<file path="src/rtl/stopwatch_ctrl.sv">
// Seconds stopwatch (00-59, BCD) with start/stop/clear commands and a
// programmable prescaler that sets the length of one "second" in clk cycles.
module stopwatch_ctrl #(
    parameter logic [23:0] MAX_COUNT = 24'd10_000_000
) (
    input  logic       clk,
    input  logic       rst_n,
    input  logic       cmd_start,
    input  logic       cmd_stop,
    input  logic       cmd_clear,
    input  logic [7:0] period_in,
    output logic [3:0] ones,
    output logic [3:0] tens,
    output logic       running,
    output logic       tick,
    output logic       wrap
);

    typedef enum logic [1:0] {IDLE, RUN, PAUSE} state_t;

    state_t      state;
    logic        start_q, stop_q, clear_q;
    logic        start_e, stop_e, clear_e;
    logic [23:0] presc;
    logic [23:0] compare;
    logic [23:0] period_cmp;
    logic        terminal;

    // A command counts once per low-to-high transition, however long it is held.
    always_ff @(posedge clk or negedge rst_n) begin
        if (!rst_n) begin
            start_q <= 1'b0;
            stop_q  <= 1'b0;
            clear_q <= 1'b0;
        end else begin
            start_q <= cmd_start;
            stop_q  <= cmd_stop;
            clear_q <= cmd_clear;
        end
    end

    assign start_e = cmd_start & ~start_q;
    assign stop_e  = cmd_stop  & ~stop_q;
    assign clear_e = cmd_clear & ~clear_q;

    assign period_cmp = (period_in == 8'd0) ? MAX_COUNT : {6'b0, period_in, 10'b0};
    assign terminal   = (state == RUN) && (presc == compare);
    assign running    = (state == RUN);

    // Clear outranks everything; within RUN the prescaler/digit update still
    // happens on a stop cycle so a coincident terminal count is not lost.
    always_ff @(posedge clk or negedge rst_n) begin
        if (!rst_n) begin
            state   <= IDLE;
            presc   <= 24'd0;
            compare <= MAX_COUNT;
            ones    <= 4'd0;
            tens    <= 4'd0;
            tick    <= 1'b0;
            wrap    <= 1'b0;
        end else begin
            tick <= 1'b0;
            wrap <= 1'b0;
            if (clear_e) begin
                state <= IDLE;
                presc <= 24'd0;
                ones  <= 4'd0;
                tens  <= 4'd0;
            end else begin
                case (state)
                    IDLE: begin
                        if (start_e && !stop_e) begin
                            state   <= RUN;
                            compare <= period_cmp;
                            presc   <= 24'd0;
                        end
                    end
                    RUN: begin
                        if (terminal) begin
                            presc <= 24'd0;
                            tick  <= 1'b1;
                            if (ones == 4'd9) begin
                                ones <= 4'd0;
                                if (tens == 4'd5) begin
                                    tens <= 4'd0;
                                    wrap <= 1'b1;
                                end else begin
                                    tens <= tens + 4'd1;
                                end
                            end else begin
                                ones <= ones + 4'd1;
                            end
                        end else begin
                            presc <= presc + 24'd1;
                        end
                        if (stop_e) state <= PAUSE;
                    end
                    PAUSE: begin
                        // Resume keeps the compare latched at the original start.
                        if (start_e && !stop_e) state <= RUN;
                    end
                    default: state <= IDLE;
                endcase
            end
        end
    end

endmodule
</file>
<file path="config.mk">
export PLATFORM = ihp-sg13g2
export DESIGN_NAME = stopwatch_ctrl
export DESIGN_NICKNAME = d
export VERILOG_FILES = /design/src/rtl/stopwatch_ctrl.sv
export SDC_FILE = /design/constraint.sdc
export NUM_CORES = 1
export LEC_CHECK = 0
export ABC_AREA = 1
export BUFFER_PORTS_ARGS = -buffer_cell sg13g2_buf_4
export CORE_AREA = 22 22 117 120
export DETAILED_ROUTE_END_ITERATION = 7
export DIE_AREA = 0 0 139 142
export PLACE_DENSITY = 0.76
export SYNTH_ARGS = -nofsm -noshare
export SYNTH_HDL_FRONTEND = slang
export SYNTH_SLANG_ARGS = --single-unit
</file>
<file path="constraint.sdc">
create_clock -name clk -period 1.3 [get_ports clk]
set_input_delay 0 -clock clk [delete_from_list [all_inputs] [get_ports clk]]
set_output_delay 0 -clock clk [all_outputs]
set_load 0.02 [all_outputs]
</file>
==> reports/qor.txt, run 1 <==
Rows = 25
Post-DP Area = 5233 um2
drt pass-1 iters = 4
Sw Share = 0.2021
CTS Buf Count = 9
Sink Count = 48
maximum fanout along the worst path = 4
Buffers on Ports = 23
post-layout min period = 1.381 ns
yosys warns = 1
status = finished, violations left
design area = 5931 um2
P_int = 2.713 mW
number of fill cells = 453
Seq/Total Area, Yosys = 0.5127
I/O Pins = 24
multi-input logic area = 2059 um2
# nets final = 436
CORE AREA = 8936 um2
H-Tree Depth = 3
root buf cell = buf_4
fmax = 724.3 MHz
crit share post-route = 1.062
gr usage total = 0.06147
CP Class = reg -> reg
reg2reg setup slack = -0.08 ns
WL per Instance = 20.95 um
synthesized area = 4587 um2
final slew viol count = 0
CP arrival = 1.50 ns
Setup crit start kind = flip-flop
Gate power share = 0.162
Seq pwr share = 0.673
Seq. cell area = 2375 um2
Antenna Nets Post-Route = 0
Leak Pwr = 223.4 nW
critical path endpoint category = flip-flop
multiplexer share of the synthesized area = 0.01978
clock skew = 0.006929 ns
final setup margin = -0.08067 ns
commonest non-fill, non-tap cells in the layout = buf_1 (59), inv_1 (45), dfrbpq_1 (35)
via count = 2368
initial antenna violation count = 0
routability cong. = 0.5159
total chip power = 3.400 mW
Hold Fails Final Rpt = 0
Max Root-Sink Buffers = 2
share of cells above drive strength 1 = 0.2304
DRC = 0
Yosys cell types = 28
first-pass GRT wire length = 13610 um
Initial Utilization = 0.5133
RSZ-0062 raised after global routing = true
PD cells = 573.3 nW/um2
detailed placer's ending HPWL = 6421 um
ANT cells = 0
Placed Cells = 372
Synth Instances = 310
HP Class = in -> reg
wl on Metal2 = 5105 um
overall routed net length = 8818 um
Die X = 139 um
gr ovfl total = 0
clock latency at the later pin of the worst-skew pair = 0.23 ns
post-DR vias/cell = 5.625
Syn Area/Cell = 14.80 um2
Worst Tran Pin Value = 0.2236 ns
Die Y-Extent = 142 um
max-cap violations = 0
clock group share of total power = 0.165
Metal3 WL post-DR = 3479 um
post-synthesis simple-gate area fraction = 0.3074
CP Data Required Time = 1.42 ns
pins over their fanout limit = 0
largest family of logic cells by synthesized area = simple AND/OR/NAND/NOR gates
vias in the first global route = 2262
Metal4 WL = 230 um
Yosys reg bits = 48
most common cell after layout, fill and taps aside = buf_1
die area = 19740 um2
Net Sw Power = 0.6873 mW
CTS tree = built
Synth Flop Type = dfrbpq_1
XOR/XNOR share of the synthesized area = 0.03165
Reg clk slew, reported paths = 0.04 ns
Layout Cells excl Fill = 421
Layout area overhead = 29.31%
# setup viols final = 7
Max-Slew Margin vs Limit = 0.9108
peak supply drop = 0.01185 V
syn nets = 323
First DRT Iteration DRCs = 128
largest net degree at the start of global routing = 9
Tapcells = 0
Compound-Gate Fraction of Synth Area = 0.06210
setup TNS = -0.2708 ns
failing checks = setup timing
[flip-flops by register name, summed over array words and instances, names as in the netlist]
register	count
compare	9
state	2
stop_q	1
start_q	1
presc	24
tick	1
wrap	1
tens	4
ones	4
clear_q	1
[stage by stage]
step / hold WS, ns / setup WS (ns) / util
after floorplan: 0.03223 / 0.05426 / -
after global placement: 0.09527 / -0.01470 / 0.5856
after detailed placement: 0.09604 / -0.07418 / 0.5856
after CTS: 0.08347 / -0.03217 / 0.6313
after global routing: 0.1027 / -0.1557 / 0.6638
final: 0.08008 / -0.08067 / 0.6638
[worst max-delay path, stage by stage (launching register included)]
cell and delay [ns]:
dfrbpq_2 0.20, nand3_1 0.16, nor2_2 0.10, nand3_1 0.13, nor3_2 0.12, nand4_1 0.17
nor3_2 0.15, buf_1 0.10, nand3_1 0.06, nand2_1 0.04, nor2b_1 0.03
[Yosys cell counts (all sizes together), types with 3 or more instances]
| master | n | area share |
|---|---|---|
| nand2b | 3 | 0.0071 |
| nor4 | 6 | 0.014 |
| inv | 52 | 0.065 |
| a21oi | 11 | 0.022 |
| dfrbpq | 48 | 0.51 |
| nand2 | 47 | 0.077 |
| o21ai | 16 | 0.032 |
| mux2 | 5 | 0.020 |
| nor2 | 40 | 0.066 |
| xor2 | 4 | 0.013 |
| nor2b | 6 | 0.013 |
| nand4 | 7 | 0.017 |
| nand3 | 23 | 0.045 |
| and2 | 5 | 0.0099 |
| nor3 | 25 | 0.053 |
| xnor2 | 6 | 0.019 |
[power groups by stage]
stage	Sequential [mW]	Combinational (mW)	Clock, mW
final	2.29	0.551	0.562
after CTS	2.28	0.505	0.580
after floorplan	2.30	0.266	0
after global placement	2.30	0.466	0
after global routing	2.30	0.612	0.623
after detailed placement	2.31	0.476	0
[timing repair]
| action | in CTS | in global routing |
|---|---|---|
| endpoints found under the hold margin | 13 | 0 |
| pin swaps | 5 | 20 |
| hold buffers | 12 | 0 |
| endpoints found under the setup margin | 11 | 28 |
| resized for setup | 8 | 38 |
| setup buffers | 7 | 24 |
[area by class of cell]
type | instances | area share
clock buffer | 9 | 0.02203
inverter | 52 | 0.05170
multi-input combinational | 209 | 0.3472
sequential | 48 | 0.4004
timing repair buffer | 103 | 0.1786
[worst paths after layout]
check                           startpoint          end  cells past startpoint
worst max-delay path              presc[0]    presc[16]                     10
worst min-delay path             cmd_start     state[0]                      6
worst max register to register    presc[0]    presc[16]                     10
worst min register to register    presc[2]     presc[2]                      2
max in group asynchronous            rst_n  compare[11]                      4
min in group asynchronous            rst_n         tick                      2
[per-layer routing]
metal | vias up | part of all wire | track usage
Metal1 | 1278 | - | -
Metal2 | 1044 | 0.58 | 0.1665
Metal3 | 44 | 0.39 | 0.08994
Metal4 | 2 | 0.026 | 0
Metal5 | - | 0.00023 | 0
[cells by family (layout without fill, tap and decap cells)]
logic type | Yosys count | in the layout
simple gates | 164 | 164
buf+inv | 53 | 164
flops | 48 | 48
compound gates | 30 | 30
xor+xnor | 10 | 10
mux | 5 | 5
Power figures use the tool's default switching activity.
==> run 2, diff against run 1 <==
--- a/config.mk
+++ b/config.mk
@@ -7,10 +7,11 @@
 export LEC_CHECK = 0
 export ABC_AREA = 1
 export BUFFER_PORTS_ARGS = -buffer_cell sg13g2_buf_4
-export CORE_AREA = 22 22 117 120
+export CORE_AREA = 22 22 116 119
+export CTS_BUF_LIST = sg13g2_buf_8
 export DETAILED_ROUTE_END_ITERATION = 7
-export DIE_AREA = 0 0 139 142
-export PLACE_DENSITY = 0.76
+export DIE_AREA = 0 0 138 141
+export PLACE_DENSITY = 0.78
 export SYNTH_ARGS = -nofsm -noshare
 export SYNTH_HDL_FRONTEND = slang
 export SYNTH_SLANG_ARGS = --single-unit
==> run 2 against run 1 <==
Net effect:
- the run still ends with setup timing unresolved
- critical path depth down 1
- power up 9.9%
- die area down 1.4%
- fmax down 0.11%
- sequential share of layout area down 0.48 points
==> reports/qor.txt, run 2 (synthesized netlist as in run 1, its figures left out) <==
gr ovfl total = 0
I/O Pins = 24
failing checks = setup timing
design area = 5995 um2
peak supply drop = 0.009246 V
Metal4 WL = 469 um
HP Class = in -> reg
Post-DP Area = 5233 um2
routability cong. = 0.5179
DRC = 0
via count = 2434
Metal3 WL post-DR = 3650 um
most common cell after layout, fill and taps aside = buf_1
number of fill cells = 419
RSZ-0062 raised after global routing = true
Hold Fails Final Rpt = 0
Setup crit start kind = flip-flop
pins over their fanout limit = 0
# setup viols final = 15
Largest register FFs = 24
WL per Instance = 20.70 um
CP Class = reg -> reg
crit share post-route = 1.063
capture point of the worst reg-to-reg path = presc[18]
Worst Tran Pin Value = 0.2299 ns
clock latency at the later pin of the worst-skew pair = 0.18 ns
CTS tree = built
largest net degree at the start of global routing = 9
Sink Count = 48
Reg clk slew, reported paths = 0.03 ns
PD cells = 623.1 nW/um2
Worst R2R Start = presc[0]
status = finished, violations left
drt pass-1 iters = 4
wl on Metal2 = 4657 um
r2r worst-path depth = 9
Leak Pwr = 220.3 nW
Die X = 138 um
Antenna Nets Post-Route = 0
Max Root-Sink Buffers = 2
gr usage total = 0.06256
multi-input logic area = 2068 um2
CP Data Required Time = 1.35 ns
Max-Slew Margin vs Limit = 0.9083
fmax = 723.5 MHz
H-Tree Depth = 3
CORE AREA = 8845 um2
First DRT Iteration DRCs = 135
Layout area overhead = 30.70%
CP endpoint = presc[18]
first-pass GRT wire length = 13800 um
ANT cells = 0
die area = 19460 um2
CP arrival = 1.43 ns
final setup margin = -0.08223 ns
post-layout min period = 1.382 ns
final slew viol count = 0
overall routed net length = 8776 um
detailed placer's ending HPWL = 6398 um
maximum fanout along the worst path = 4
initial antenna violation count = 0
critical path endpoint category = flip-flop
Buffers on Ports = 23
Rows = 25
root buf cell = buf_8
share of cells above drive strength 1 = 0.2288
post-layout util = 0.6777
Initial Utilization = 0.5186
CTS Buf Count = 9
Crit. Startpoint = presc[0]
post-DR vias/cell = 5.741
reg2reg setup slack = -0.08 ns
Seq. cell area = 2371 um2
Tapcells = 0
Most flops, register = presc
vias in the first global route = 2315
Largest regs = presc: 24 flops, compare: 9 flops
max-cap violations = 0
# nets final = 439
commonest non-fill, non-tap cells in the layout = buf_1 (65), inv_1 (46), dfrbpq_1 (37)
clock skew = 0.006473 ns
Die Y-Extent = 141 um
## run 2: changes by cell type in the layout (fill, tap and decap cells not counted), moves of 4 or more
cell           before  now
nand2_2            15   11
nand2_1            32   36
buf_4              33   23
buf_8               1   11
buf_1              59   65
dlygate4sd3_1      12    6
## run 2: report_power, final
group          internal, mW  switching, mW  total [mW]
registers              2.20         0.0940        2.30
logic                 0.272          0.302       0.574
clock network         0.508          0.356       0.864
total                  2.98          0.752        3.74
## run 2: per-stage QoR
step / TNS [ns] / total power [mW] / hold WS (ns) / setup WS [ns] / cells
after floorplan: 0 / 2.563 / 0.03223 / 0.05426 / 310
after global placement: -0.1752 / 2.766 / 0.09510 / -0.06590 / 373
after detailed placement: -0.3994 / 2.781 / 0.09580 / -0.08849 / 373
after CTS: -0.1368 / 3.678 / 0.009427 / -0.04488 / 408
after global routing: -3.187 / 3.881 / 0.003136 / -0.1824 / 424
final: -0.6537 / 3.735 / 0.01694 / -0.08223 / 424
## run 2: metal layers
layer | GRT usage | part of all wire | vias to the layer above
Metal2 | 0.1687 | 0.53 | 1078
Metal1 | - | - | 1278
Metal4 | 0.0007348 | 0.053 | 0
Metal5 | 0 | 0 | -
Metal3 | 0.09159 | 0.42 | 78
## run 2: critical path: stages (launching register included)
cell	delay, ns
dfrbpq_2	0.19
nand3_1	0.15
nor2_2	0.10
nand3_1	0.13
nor3_2	0.12
nand4_1	0.11
buf_2	0.11
nor3_2	0.11
nand3_1	0.15
a21oi_1	0.09
## run 2: repair_timing
action	4_1_cts	5_1_grt
pin swaps	15	27
endpoints found under the setup margin	15	28
setup buffers	20	19
gates resized for setup	14	31
hold buffers	6	0
hold endpoints to repair	6	0
## run 2: final cells by class
cell class	instances	area share
multi-input cells	209	0.3450
inverters	52	0.05024
clock buffers	9	0.03541
flip-flops and latches	48	0.3956
repair buffers	106	0.1737
## run 2: worst min-delay path by stage
stage	start	endpoint	slack [ns]	depth (start not counted)
2_1_floorplan	cmd_clear	clear_q	0.03	0
3_3_place_gp	cmd_clear	clear_q	0.1	1
3_5_place_dp	cmd_clear	clear_q	0.1	1
4_1_cts	period_in[1]	compare[11]	0.009	2
5_1_grt	period_in[1]	compare[11]	0.003	2
6_report	period_in[1]	compare[11]	0.02	2
==> run 3, diff against run 2 <==
--- a/config.mk
+++ b/config.mk
@@ -11,7 +11,7 @@
 export CTS_BUF_LIST = sg13g2_buf_8
 export DETAILED_ROUTE_END_ITERATION = 7
 export DIE_AREA = 0 0 138 141
-export PLACE_DENSITY = 0.78
+export PLACE_DENSITY = 0.77
 export SYNTH_ARGS = -nofsm -noshare
 export SYNTH_HDL_FRONTEND = slang
 export SYNTH_SLANG_ARGS = --single-unit
==> run 3 against run 2 <==
Net effect:
- the run still ends with setup timing unresolved
- cell count shrank 3.1%
- sequential share of layout area is 0.41 points higher
- clock-buffer cell count is the same
- setup slack improved by 0.00082 ns
- via count down 4.5%
- routed wire length down 1.8%
- non-clock buffer count fell by 13
- utilization decreased by 0.70 points
- combinational power down 3%
- worst hold slack better by 0.0022 ns
- flip-flop and latch count stayed put
- power shrank 0.68%
- critical path type unchanged
- critical endpoint unchanged
- highest routed layer unchanged
==> reports/qor.txt, run 3 (synthesized netlist as in run 1, its figures left out) <==
status = finished, violations left
failing checks = setup timing
most common cell after layout, fill and taps aside = buf_1
largest net degree at the start of global routing = 9
initial antenna violation count = 0
Most flops, register = presc
Worst Tran Pin Value = 0.2569 ns
setup TNS = -0.6311 ns
final setup margin = -0.08141 ns
# setup viols final = 14
WL per Instance = 20.98 um
gr usage total = 0.06204
Max Root-Sink Buffers = 2
Critical Path Max Stage Delay = 0.20 ns
Die Y-Extent = 141 um
share of cells above drive strength 1 = 0.2433
post-DR vias/cell = 5.655
Leak Pwr = 223.5 nW
clock skew = 0.002580 ns
Reg clk slew, reported paths = 0.03 ns
r2r worst-path depth = 8
First DRT Iteration DRCs = 131
vias in the first global route = 2258
clock latency at the later pin of the worst-skew pair = 0.18 ns
CTS tree = built
critical path endpoint category = flip-flop
max-cap violations = 0
Hold Crit Start = period_in[1]
Worst R2R Start = presc[1]
Die X = 138 um
Setup crit start kind = flip-flop
Rows = 25
Hold Path End = compare[11]
pins over their fanout limit = 0
# nets final = 426
most used cell, CP = nand3_1
CP Class = reg -> reg
die area = 19460 um2
capture point of the worst reg-to-reg path = presc[18]
Metal3 WL post-DR = 3482 um
overall routed net length = 8622 um
first-pass GRT wire length = 13520 um
H-Tree Depth = 3
Layout area overhead = 29.35%
Largest register FFs = 24
critical path cell sequence = nand3_1, nor2_2, nand3_1, nor3_2, nand4_1, nor3_2, nand3_1, a21oi_1
total chip power = 3.710 mW
maximum fanout along the worst path = 3
peak supply drop = 0.006359 V
post-layout min period = 1.381 ns
wl on Metal2 = 4817 um
final slew viol count = 0
PD cells = 625.3 nW/um2
root buf cell = buf_8
I/O Pins = 24
CTS Buf Count = 9
Hold Fails Final Rpt = 0
drt pass-1 iters = 4
reg2reg setup slack = -0.08 ns
CP Data Required Time = 1.35 ns
CORE AREA = 8845 um2
Largest regs = presc: 24 flops, compare: 9 flops
Sink Count = 48
gr ovfl total = 0
ANT cells = 0
Max-Slew Margin vs Limit = 0.8975
routability cong. = 0.5131
detailed placer's ending HPWL = 6376 um
CP arrival = 1.43 ns
Metal4 WL = 321 um
commonest non-fill, non-tap cells in the layout = buf_1 (53), inv_1 (46), dfrbpq_1 (37)
Tapcells = 0
HP Class = in -> reg
RSZ-0062 raised after global routing = true
Crit-path slowest cell = nand4_1
fmax = 723.9 MHz
worst hold path cell count = 2
via count = 2324
DRC = 0
Initial Utilization = 0.5186
Antenna Nets Post-Route = 0
crit share post-route = 1.063
Buffers on Ports = 23
run 3: cell type report:
cell class | instances | area (um2)
Multi-Input combinational cell | 209 | 2085
Timing Repair Buffer | 93 | 956.2
Sequential cell | 48 | 2371
Fill cell | 419 | 2912
Clock buffer | 9 | 212.3
Inverter | 52 | 308.4
run 3: worst max-delay path by stage:
stage	from	endpoint	cells past startpoint	slack (ns)
6_report	presc[1]	presc[18]	8	-0.08
5_1_grt	presc[1]	presc[14]	9	-0.20
4_1_cts	presc[0]	presc[18]	8	-0.005
3_5_place_dp	presc[1]	ones[0]	9	-0.1
3_3_place_gp	presc[0]	wrap	9	-0.1
2_1_floorplan	presc[0]	presc[17]	9	0.05
run 3: worst max-delay path: cells and delay by family, from the launching register on:
kind | cells | cell delay (ns)
flip-flops | 1 | 0.19
AO/OA/AOI/OAI | 1 | 0.10
AND/OR/NAND/NOR | 7 | 0.96
run 3: stage by stage:
stage	util	std cells	cell area [um2]	hold slack [ns]	worst slack, ns
5_1_grt	0.6708	411	5933	0.005845	-0.1986
3_5_place_dp	0.5920	373	5236	0.09611	-0.09861
4_1_cts	0.6351	391	5617	0.01522	-0.004845
2_1_floorplan	-	310	4587	0.03223	0.05426
3_3_place_gp	0.5920	373	5236	0.09521	-0.09540
6_report	0.6708	411	5933	0.01918	-0.08141
run 3: per-layer routing:
metal	track usage	part of all wire
Metal5	0	0
Metal4	0	0.037
Metal3	0.09249	0.40
Metal2	0.1658	0.56
run 3: repair_timing:
item	CTS	global route
hold endpoints to repair	6	0
resized for setup	11	41
setup buffers	3	20
pin swaps	8	31
hold buffers	6	0
cloned	0	0
endpoints found under the setup margin	9	26
run 3: report_power, final:
part	switching (mW)	total [mW]	internal, mW
logic	0.289	0.557	0.267
registers	0.0907	2.29	2.20
clock network	0.356	0.864	0.508
